### src/rtl/adc_sample_packer_16_if.sv
// Purpose: ADC-side and FIFO-write-side signal bundle for adc_sample_packer_16.
// Latency: none (wires only).
// Backpressure: fifo_full is advisory only; the packer drops rather than stalls.
// Ports (slave = packer view):
//   capture_en, adc_valid, adc_data[15:0], fifo_full      -> into packer
//   fifo_wr_en, fifo_din[31:0], overflow_cnt[CNT_W-1:0], overflow <- from packer
interface adc_sample_packer_16_if #(
    parameter int CNT_W = 16
);
    logic             capture_en;
    logic             adc_valid;
    logic [15:0]      adc_data;
    logic             fifo_full;
    logic             fifo_wr_en;
    logic [31:0]      fifo_din;
    logic [CNT_W-1:0] overflow_cnt;
    logic             overflow;

    modport master (
        output capture_en, adc_valid, adc_data, fifo_full,
        input  fifo_wr_en, fifo_din, overflow_cnt, overflow
    );

    modport slave (
        input  capture_en, adc_valid, adc_data, fifo_full,
        output fifo_wr_en, fifo_din, overflow_cnt, overflow
    );
endinterface

### src/rtl/adc_sample_packer_16.sv
// Purpose: packs pairs of 16-bit ADC samples into 32-bit FIFO words, earlier sample in [31:16].
// Latency: word written one cycle after the clock edge that captures its second sample.
// Backpressure: none toward the ADC; a word completing while fifo_full=1 is dropped and counted.
// Ports: clk, rst_n (async active-low); bus (slave modport of adc_sample_packer_16_if):
//   capture_en/adc_valid/adc_data in, fifo_full in, fifo_wr_en/fifo_din out,
//   overflow_cnt (saturating drop count) out, overflow (sticky drop flag) out.
// Optional feature: define PACKER_HDR_EN to insert a {16'hA5A5, frame_cnt} header word
//   after every FRAME_WORDS data words (written or dropped).
module adc_sample_packer_16 #(
    parameter int FRAME_WORDS = 256,
    parameter int CNT_W       = 16
) (
    input  logic                  clk,
    input  logic                  rst_n,
    adc_sample_packer_16_if.slave bus
);

    generate
        if (FRAME_WORDS < 2) begin : g_frame_words_check
            $error("adc_sample_packer_16: FRAME_WORDS must be >= 2");
        end
    endgenerate

    // FIRST: waiting for the upper (earlier) sample; SECOND: upper sample held.
    typedef enum logic {
        FIRST  = 1'b0,
        SECOND = 1'b1
    } phase_t;

    phase_t           phase;
    phase_t           phase_nxt;
    logic [15:0]      hold;
    logic             take;
    logic             word_done;
    logic             hdr_emit;
    logic             emit;
    logic [31:0]      emit_word;

    logic             wr_en_q;
    logic [31:0]      din_q;
    logic [CNT_W-1:0] ovf_cnt_q;
    logic             ovf_q;

`ifdef PACKER_HDR_EN
    localparam int FW_W = (FRAME_WORDS > 1) ? $clog2(FRAME_WORDS) : 1;
    localparam logic [FW_W-1:0] LAST_WORD = FW_W'(FRAME_WORDS - 1);

    logic [FW_W-1:0]  data_cnt;
    logic             hdr_pend;
    logic [15:0]      frame_cnt;
`endif

    // Phase register
    always_ff @(posedge clk or negedge rst_n) begin
        if (!rst_n) begin
            phase <= FIRST;
        end else begin
            phase <= phase_nxt;
        end
    end

    // Next phase and word-completion decode
    always_comb begin
        phase_nxt = phase;
        take      = bus.capture_en & bus.adc_valid;
        word_done = 1'b0;
        case (phase)
            FIRST: begin
                if (take) begin
                    phase_nxt = SECOND;
                end
            end
            SECOND: begin
                // Dropping capture_en abandons a half-built pair.
                if (!bus.capture_en) begin
                    phase_nxt = FIRST;
                end else if (bus.adc_valid) begin
                    word_done = 1'b1;
                    phase_nxt = FIRST;
                end
            end
            default: phase_nxt = FIRST;
        endcase
    end

    // Header slots in only where no data word completes; data and header never
    // compete for the same cycle, so a single drop source exists per cycle.
    always_comb begin
`ifdef PACKER_HDR_EN
        hdr_emit  = hdr_pend & bus.capture_en & ~word_done;
        emit_word = word_done ? {hold, bus.adc_data} : {16'hA5A5, frame_cnt};
`else
        hdr_emit  = 1'b0;
        emit_word = {hold, bus.adc_data};
`endif
        emit = word_done | hdr_emit;
    end

    // Upper-sample hold register
    always_ff @(posedge clk or negedge rst_n) begin
        if (!rst_n) begin
            hold <= 16'h0000;
        end else if ((phase == FIRST) && take) begin
            hold <= bus.adc_data;
        end
    end

    // Registered FIFO write port and overflow accounting
    always_ff @(posedge clk or negedge rst_n) begin
        if (!rst_n) begin
            wr_en_q   <= 1'b0;
            din_q     <= 32'h0000_0000;
            ovf_cnt_q <= '0;
            ovf_q     <= 1'b0;
        end else begin
            wr_en_q <= emit & ~bus.fifo_full;
            if (emit && !bus.fifo_full) begin
                din_q <= emit_word;
            end
            if (emit && bus.fifo_full) begin
                ovf_q <= 1'b1;
                if (ovf_cnt_q != {CNT_W{1'b1}}) begin
                    ovf_cnt_q <= ovf_cnt_q + 1'b1;
                end
            end
        end
    end

`ifdef PACKER_HDR_EN
    // Frame bookkeeping: data_cnt counts completed words in the current frame,
    // hdr_pend marks a header owed, frame_cnt numbers headers (emitted or dropped).
    always_ff @(posedge clk or negedge rst_n) begin
        if (!rst_n) begin
            data_cnt  <= '0;
            hdr_pend  <= 1'b0;
            frame_cnt <= 16'h0000;
        end else if (!bus.capture_en) begin
            hdr_pend <= 1'b0;
        end else begin
            if (hdr_emit) begin
                hdr_pend  <= 1'b0;
                frame_cnt <= frame_cnt + 16'd1;
            end
            if (word_done) begin
                if (data_cnt == LAST_WORD) begin
                    data_cnt <= '0;
                    hdr_pend <= 1'b1;
                end else begin
                    data_cnt <= data_cnt + 1'b1;
                end
            end
        end
    end
`endif

    assign bus.fifo_wr_en   = wr_en_q;
    assign bus.fifo_din     = din_q;
    assign bus.overflow_cnt = ovf_cnt_q;
    assign bus.overflow     = ovf_q;

endmodule

### src/flat_wrapper.sv
// flat-port wrapper written by rule: the top's interface ports become plain ports
module adc_sample_packer_16_flat 
#(
    parameter int FRAME_WORDS = 256,
    parameter int CNT_W       = 16
)
  (clk, rst_n, bus_capture_en, bus_adc_valid, bus_adc_data, bus_fifo_full, bus_fifo_wr_en, bus_fifo_din, bus_overflow_cnt, bus_overflow);
  adc_sample_packer_16_if #(.CNT_W(CNT_W)) bus_i ();
  input  logic clk;
  input  logic rst_n;
  input wire logic [$bits(bus_i.capture_en)-1:0] bus_capture_en;
  input wire logic [$bits(bus_i.adc_valid)-1:0] bus_adc_valid;
  input wire logic [$bits(bus_i.adc_data)-1:0] bus_adc_data;
  input wire logic [$bits(bus_i.fifo_full)-1:0] bus_fifo_full;
  output wire logic [$bits(bus_i.fifo_wr_en)-1:0] bus_fifo_wr_en;
  output wire logic [$bits(bus_i.fifo_din)-1:0] bus_fifo_din;
  output wire logic [$bits(bus_i.overflow_cnt)-1:0] bus_overflow_cnt;
  output wire logic [$bits(bus_i.overflow)-1:0] bus_overflow;
  assign bus_i.capture_en = bus_capture_en;
  assign bus_i.adc_valid = bus_adc_valid;
  assign bus_i.adc_data = bus_adc_data;
  assign bus_i.fifo_full = bus_fifo_full;
  assign bus_fifo_wr_en = bus_i.fifo_wr_en;
  assign bus_fifo_din = bus_i.fifo_din;
  assign bus_overflow_cnt = bus_i.overflow_cnt;
  assign bus_overflow = bus_i.overflow;
  adc_sample_packer_16 #(.FRAME_WORDS(FRAME_WORDS), .CNT_W(CNT_W)) u_core (.clk(clk), .rst_n(rst_n), .bus(bus_i));
endmodule
### config.mk
export PLATFORM = ihp-sg13g2
export DESIGN_NAME = adc_sample_packer_16_flat
export DESIGN_NICKNAME = d
export VERILOG_FILES = /design/src/rtl/adc_sample_packer_16_if.sv /design/src/rtl/adc_sample_packer_16.sv /design/src/flat_wrapper.sv
export SDC_FILE = /design/constraint.sdc
export NUM_CORES = 1
export LEC_CHECK = 0
export BUFFER_PORTS_ARGS = -buffer_cell sg13g2_buf_2
export CAP_MARGIN = 20
export CELL_PAD_IN_SITES_DETAIL_PLACEMENT = 1
export CELL_PAD_IN_SITES_GLOBAL_PLACEMENT = 1
export CORE_ASPECT_RATIO = 0.5
export CORE_MARGIN = 24
export CORE_UTILIZATION = 48
export CTS_CLUSTER_SIZE = 7
export DETAILED_ROUTE_END_ITERATION = 7
export PLACE_DENSITY = 0.93
export SLEW_MARGIN = 20
export SYNTH_ARGS = -nofsm -noshare
export SYNTH_HDL_FRONTEND = slang
export SYNTH_SLANG_ARGS = --single-unit
### constraint.sdc
create_clock -name clk -period 3.14 [get_ports clk]
set_clock_uncertainty 0.2 [all_clocks]
set_input_delay 0.942 -clock clk [delete_from_list [all_inputs] [get_ports clk]]
set_output_delay 0.942 -clock clk [all_outputs]
set_load 0.05 [all_outputs]
* Word-level counts from Yosys, hierarchy flattened
Index checks and enable logic that the tools add are counted. W data, S select, Z words.
Word-level totals: word-level logic and storage cells 24, output and inout bits 50, bits of input ports 21, register bits after elaboration 67
Operators by class: reduce and logical (&&, ||, !) cells 5, equal/unequal tests 1, bitwise operators 4, $add $sub $neg 1, multiplexer cells 7
Operator list (number):
- $add A16 B1 Y16 const B | 1
- $ne A16 B16 Y1 const B | 1
- $mux W1 | 6
- $logic_and A1 B1 Y1 | 3
- $and A1 B1 Y1 | 2
- $not A1 Y1 | 2
- $pmux W1 S2 | 1
- $reduce_and A2 Y1 | 1
- $logic_not A1 Y1 | 1

* Depth between registers and ports, before layout
Gate-level depths: netlist of run 1.
word-level depth 5, mapped depth 4, gate-level depth less buffers 4

* Worst setup path before layout of run 1
Ideal clock, no wire load.
path type in2reg, start point in bus_fifo_full, end point reg u_core.ovf_cnt_q[14] (netlist: u_core.bus.overflow_cnt[14]), setup time 0.124 ns, path slack 1.035 ns, arrival time 1.781 ns, path buffers 0, required time 2.816 ns, stages 4, path through nand4_1 -> nor4_2 -> nor2b_2 -> mux2_1
Between the ends: cells in the longest elaborated chain, start to end 2
RTL lines:
- from (decl) | RTL line flat_wrapper.sv:14 | input wire logic [$bits(bus_i.fifo_full)-1:0] bus_fifo_full;
- $logic_and A1 B1 Y1 | RTL line adc_sample_packer_16.sv:120 | if (emit && bus.fifo_full) begin
- $reduce_and A2 Y1 (no line)
- to (signal assigned) | RTL line adc_sample_packer_16.sv:123 | ovf_cnt_q <= ovf_cnt_q + 1'b1;
- to (decl) | RTL line adc_sample_packer_16.sv:41 | logic [CNT_W-1:0] ovf_cnt_q;
Every way passes these cells. A chain may end at the register's enable or synchronous reset.

* Worst setup path in the final report of run 1
start point in bus_adc_valid, end point reg u_core.din_q[24] (netlist: u_core.bus.fifo_din[24])
Between the ends: cells in the longest elaborated chain, start to end 4
RTL lines:
- from (decl) | RTL line flat_wrapper.sv:12 | input wire logic [$bits(bus_i.adc_valid)-1:0] bus_adc_valid;
- $mux W1 | RTL line adc_sample_packer_16.sv:77 | end else if (bus.adc_valid) begin
- $mux W1 | RTL line adc_sample_packer_16.sv:75 | if (!bus.capture_en) begin
- $mux W1 | RTL line adc_sample_packer_16.sv:67 | case (phase)
- $logic_and A1 B1 Y1 | RTL line adc_sample_packer_16.sv:117 | if (emit && !bus.fifo_full) begin
- to (signal assigned) | RTL line adc_sample_packer_16.sv:118 | din_q <= emit_word;
- to (decl) | RTL line adc_sample_packer_16.sv:40 | logic [31:0] din_q;
Every way passes these cells.

==> flow_summary_export.csv, run 1 <==
group,metric,value,unit
critical_path,worst_ep_required_time,3110,ps
pwr,netSwitchingFraction,25.38,%
critical_path,critPathSlowestCell,"sg13g2_buf_1",
drt,wl,10920,um
drt,via_count,1882,
pwr,internal_power,2.400,mW
critical_path,path_common_cell,"sg13g2_buf_1",
final_layout,final_design_area_no_fill,0.006405,mm2
logic_synthesis,synth_warnings,1,
timing,finalHoldWorstSlack,95.50,ps
grt,globalRouteOverflowTotal,0,
worst_hold_path,min_delay_worst_type,"flip-flop to flip-flop",
pwr,total_power_after_layout,3.217,mW
die,floorplan.io_pins,71,
logic_synthesis,synthesis.area,0.004852,mm2
critical_path,worst-r2r-cell-count,5,
critical_path,crit-reg2reg-launch,"u_core.phase",
critical_path,reg2reg_to,"u_core.bus.fifo_din[24]",
pwr,power.switching,0.8165,mW
placed_design,dp_hpwl,7532,um
critical_path,critPathArrivalTime,2090,ps
grt,antenna_found_initial,0,
timing,setup_repair_after_global_routing_missed_its_margin,"no",
final_layout,finalNetCount,306,
clock_tree,cts.sink_count,67,
die,initial_util,50.19,%
placed_design,placed_cell_area,0.005585,mm2
worst_hold_path,hold-path-cell-count,1,
final_layout,fill_cells,533,
logic_synthesis,synth.net_count,204,
drt,post_drt_wl_per_cell,36.91,um
final_layout,finalCoreUtilization,66.25,%
final_layout,drive_above_1_share,31.42,%
critical_path,worstSetupStartpointType,"input pin",
logic_synthesis,sequential_fraction_of_the_synthesis_area,67.65,%
clock_tree,postCtsSetupRepairBufs,0,
timing,drv_fanout,1,
clock_tree,clkLatencyLatePin,290,ps
critical_path,crit_path_end_kind,"flip-flop",
run_status,failed_checks,"fanout limit",
final_layout,n_antenna_cell,0,
drt,detail_route.first_pass.iterations,4,
timing,final_period_minus_worst_setup_slack,2125,ps
die,well_tap_count,0,
grt,grt_first_pass_wirelength,16580,um
clock_tree,holdBufCountCts,0,
clock_tree,cts-buffers-inserted,17,
die,die_w,190.2,um
final_layout,layout_common_cells,"sg13g2_buf_2, sg13g2_dfrbpq_1, sg13g2_mux2_1",
timing,worst_slew_pin_slew,409.7,ps
critical_path,reg2reg_slack,1560,ps
critical_path,path_max_fanout,8,
final_layout,final_common_cell,"sg13g2_buf_2",
die,die_area,0.02265,mm2
die,placementRows,18,
timing,setup_violation_total_in_the_final_timing_report,0,
placed_design,routabilityCongestion,0.5120,
timing,timing.slew.headroom,83.66,%
drt,via_per_inst,6.358,
timing,finalCritPeriodShare,67.67,%
die,die-height,119.1,um
pwr,power_leakage,229.0,nW
drt,remaining_drc_errors,0,
pwr,pwr-share-clk,34.0,%
final_layout,area.growth.synth_to_final,32.01,%
timing,setup_ws,1015,ps
grt,gr-usage-all-layers,6.694,%
final_layout,final-instance-count-excl-fill,296,
placed_design,place.port_buffers,70,
run_status,run_status,"finished with violations",
logic_synthesis,postSynthAreaPerCell,26.51,um2
drt,drt_iter0_markers,117,
clock_tree,cts_tree,"built",
timing,report.final.hold_viol_count,0,
timing,drv_slew,0,
critical_path,critical_path.max_stage_delay,270,ps
logic_synthesis,number_of_register_bits_inferred_by_synthesis,67,
die,core,0.009667,mm2
flow_run,maxCapViolCount,0,
pwr,power_frac_comb,18.6,%
logic_synthesis,yosys.cell_types.count,24,
timing,timing.setup.tns,0,ps
clock_tree,resize_count_post_cts,0,
grt,number_of_global_route_vias_before_repair,2079,
clock_tree,ctsHtreeMaxLevel,4,
critical_path,critPathLaunch,"bus_adc_valid",
placed_design,detailedPlace.worstSlack,750.0,ps
clock_tree,clk_pin_slew,30,ps
clock_tree,clock-root-buffer,"sg13g2_buf_8",
pwr,peak_vdd_ir,3.345,mV
drt,antenna_violation_net_count_after_detailed_routing,0,
grt,grt_max_degree,17,
logic_synthesis,syn_inst,183,
critical_path,critical_path.endpoint,"u_core.bus.fifo_din[24]",
critical_path,list_of_cells_traversed_by_the_critical_path,"buf_2 > nand2_1 > nor3_2 > buf_1 > buf_1 > mux2_1",
clock_tree,cts_buffer_depth,2,
critical_path,worst-setup-path-type,"input pin to flip-flop",
pwr,p_seq_share,47.4,%
pwr,power_density_over_cell_area,502.2,mW/mm2
placed_design,placedCellCount,266,
timing,max_fclk,0.4706,GHz
==> cell usage after synthesis <==
cell / instances / share of area, %
sg13g2_nor3_1: 1 / 0.19
sg13g2_nand4_1: 6 / 1.3
sg13g2_and4_1: 1 / 0.30
sg13g2_nor2_1: 4 / 0.60
sg13g2_nor2b_1: 3 / 0.56
sg13g2_and2_1: 2 / 0.37
sg13g2_inv_1: 5 / 0.56
sg13g2_nand2b_1: 3 / 0.56
sg13g2_mux2_2: 1 / 0.41
sg13g2_nor3_2: 1 / 0.34
sg13g2_mux2_1: 52 / 19
sg13g2_o21ai_1: 2 / 0.37
sg13g2_a21oi_1: 8 / 1.5
sg13g2_a21o_1: 1 / 0.26
sg13g2_nor2b_2: 1 / 0.26
sg13g2_xor2_1: 3 / 0.90
sg13g2_nand3_1: 8 / 1.5
sg13g2_nor4_2: 1 / 0.45
sg13g2_dfrbpq_1: 67 / 68
sg13g2_xnor2_1: 2 / 0.60
sg13g2_nand2_1: 5 / 0.75
sg13g2_or3_1: 1 / 0.26
sg13g2_nor4_1: 1 / 0.22
sg13g2_buf_1: 4 / 0.60
==> cells by family (layout without fill, tap and decap cells) <==
| group | Yosys count | after routing | share of synthesized area [%] |
|---|---|---|---|
| compound gates | 11 | 11 | 2.132 |
| xor+xnor | 5 | 5 | 1.496 |
| buf+inv | 9 | 122 | 1.159 |
| flops | 67 | 67 | 67.65 |
| mux | 53 | 53 | 19.86 |
| simple gates | 38 | 38 | 7.704 |
==> how the worst min path moves through the flow <==
stage               slack (ps)                       to                 from
detailed placement          80      u_core.bus.overflow  u_core.bus.overflow
global route               110      u_core.bus.overflow  u_core.bus.overflow
finish                     100      u_core.bus.overflow  u_core.bus.overflow
CTS                        100      u_core.bus.overflow  u_core.bus.overflow
floorplan                  100  u_core.bus.fifo_din[25]       u_core.hold[9]
global placement            80      u_core.bus.overflow  u_core.bus.overflow
==> power by group through the flow <==
stage / Combinational, mW / Clock [mW] / Sequential, mW
2_1_floorplan: 0.118 / 0 / 1.78
3_3_place_gp: 0.582 / 0 / 1.52
3_5_place_dp: 0.597 / 0 / 1.53
4_1_cts: 0.611 / 1.11 / 1.53
5_1_grt: 0.632 / 1.14 / 1.54
6_report: 0.598 / 1.09 / 1.52
==> routing by layer <==
layer	global-route usage [%]	vias up	wire [um]
Metal1	-	929	-
Metal2	19.50	933	6895
Metal3	8.518	20	3870
Metal4	0.2006	0	158
Metal5	0	-	0
==> area by class of cell <==
cell class                 instances  area [um2]  area share [%]
sequential                        67        3282           51.25
timing repair buffer              87       762.0           11.90
clock inverter                    13       70.76           1.105
inverter                           5       27.22          0.4249
clock buffer                      17       749.3           11.70
multi-input combinational        107        1513           23.63
==> flip-flops by register name, summed over array words and instances (netlist names) <==
register	flops
u_core.bus.fifo_din	32
u_core.bus.fifo_wr_en	1
u_core.bus.overflow	1
u_core.bus.overflow_cnt	16
u_core.hold	16
u_core.phase	1
==> worst max-delay path, delay by kind of cell <==
family / cells / cell delay, ps
simple gates: 2 / 330
mux: 1 / 220
buf+inv: 3 / 600
Power figures use the tool's default switching activity.
==> inputs of run 2 (changes only) <==
Settings changed: CORE_UTILIZATION 48 to 40, PLACE_DENSITY 0.93 to 0.83.
Clock period 3.14 ns to 1.78 ns, I/O delays scaled along.
==> flow_summary_export.csv, run 2 (synthesis results as in run 1) <==
group,metric,value,unit
worst_hold_path,min_delay_worst_type,"flip-flop to flip-flop",
pwr,power_leakage,323.2,nW
grt,antenna_found_initial,0,
drt,drt_iter0_markers,100,
grt,gr-usage-all-layers,5.715,%
critical_path,path_max_fanout,5,
timing,setup_repair_after_global_routing_missed_its_margin,"no",
clock_tree,clkLatencyLatePin,290,ps
drt,via_per_inst,6.116,
timing,final_period_minus_worst_setup_slack,1515,ps
die,die-height,125.9,um
final_layout,fill_cells,641,
final_layout,area.growth.synth_to_final,33.13,%
placed_design,routabilityCongestion,0.5097,
critical_path,crit_path_end_kind,"flip-flop",
die,die_area,0.02565,mm2
critical_path,critical-path-top-delay-family,"simple AND/OR/NAND/NOR gates",
grt,grt_max_degree,17,
grt,grt_first_pass_wirelength,15930,um
critical_path,worst_ep_required_time,1750,ps
die,floorplan.io_pins,71,
die,die_w,203.8,um
clock_tree,holdBufCountCts,0,
timing,drv_slew,0,
drt,metal2Wirelength,6606,um
critical_path,cp.buffers_inverters,2,
pwr,power_density_over_cell_area,874.9,mW/mm2
timing,worst_slew_pin_slew,361.8,ps
final_layout,drive_above_1_share,33.22,%
final_layout,largest_register_ffs,32,
clock_tree,cts-buffers-inserted,17,
clock_tree,clock-root-buffer,"sg13g2_buf_8",
run_status,run_status,"finished with violations",
clock_tree,cts_tree,"built",
timing,report.final.hold_viol_count,0,
drt,antenna_violation_net_count_after_detailed_routing,0,
final_layout,area_occupied_by_multi_input_gates,0.001513,mm2
drt,route.metal4.wl,202,um
drt,highest_routed_metal_layer,"Metal4",
clock_tree,ctsHtreeMaxLevel,4,
drt,post_drt_wl_per_cell,34.95,um
timing,setup_violation_total_in_the_final_timing_report,0,
die,well_tap_count,0,
run_status,failed_checks,"fanout limit",
die,core,0.01117,mm2
timing,drv_fanout,1,
timing,max_fclk,0.6599,GHz
timing,finalCritPeriodShare,85.14,%
drt,detail_route.first_pass.iterations,4,
clock_tree,cts.sink_count,67,
critical_path,worstSetupStartpointType,"input pin",
clock_tree,postCtsSetupRepairBufs,0,
drt,wl,10520,um
die,placementRows,19,
final_layout,final_common_cell,"sg13g2_buf_2",
critical_path,critPathSlowestCell,"sg13g2_nand4_1",
pwr,total_power_after_layout,5.651,mW
drt,via_count,1841,
critical_path,list_of_cells_traversed_by_the_critical_path,"buf_2 > nand4_1 > nor4_2 > buf_1 > nand3_1 > mux2_1",
final_layout,area.sequential,0.003282,mm2
die,initial_util,43.44,%
critical_path,critical_path.max_stage_delay,230,ps
flow_run,maxCapViolCount,0,
clock_tree,resize_count_post_cts,0,
drt,metal3_length,3710,um
critical_path,critPathArrivalTime,1490,ps
pwr,peak_vdd_ir,7.651,mV
grt,number_of_global_route_vias_before_repair,2030,
clock_tree,clk_pin_slew,30,ps
timing,finalHoldWorstSlack,82.00,ps
final_layout,n_antenna_cell,0,
critical_path,worst-setup-path-type,"input pin to flip-flop",
final_layout,finalNetCount,311,
final_layout,layout_common_cells,"sg13g2_buf_2, sg13g2_dfrbpq_1, sg13g2_mux2_1",
placed_design,place.port_buffers,70,
drt,remaining_drc_errors,0,
placed_design,dp_hpwl,7609,um
timing,timing.slew.headroom,85.57,%
clock_tree,cts_buffer_depth,2,
grt,globalRouteOverflowTotal,0,
-- run 2: final cells by class --
type	instances	area share [%]
multi-input cells	107	23.43
flip-flops and latches	67	50.81
repair buffers	92	12.64
inverters	5	0.4213
clock buffers	17	11.60
clock inverters	13	1.096
-- run 2: path summary, 6_finish.rpt --
check	start	endpoint	slack, ps	depth (start not counted)
min	u_core.bus.overflow	u_core.bus.overflow	80	1
min in group asynchronous	rst_n	u_core.bus.overflow_cnt[4]	290	1
max reg2reg	u_core.bus.overflow_cnt[0]	u_core.bus.overflow_cnt[13]	320	5
max	bus_adc_valid	u_core.bus.overflow_cnt[13]	260	6
max in group asynchronous	rst_n	u_core.bus.fifo_din[18]	640	3
min reg2reg	u_core.bus.overflow	u_core.bus.overflow	80	1
-- run 2: report_power, final --
group / switching, mW / internal (mW)
Clock: 0.560 / 1.36
Sequential: 0.153 / 2.52
Combinational: 0.702 / 0.347
-- run 2: stage by stage --
stage	setup TNS, ps	std cells	cell area [um2]	util, %	worst slack (ps)
after global placement	0	271	5639	50.49	26.67
after floorplan	0	183	4852	-	82.83
after CTS	0	301	6459	57.83	268.7
after detailed placement	-43.06	271	5639	50.49	-28.76
final	0	301	6459	57.83	264.5
after global routing	0	301	6459	57.83	164.9
-- run 2: metal layers --
layer   track usage [%]  vias up
Metal5                0        -
Metal2            16.50      876
Metal1                -      934
Metal3            7.393       31
Metal4           0.1218        0
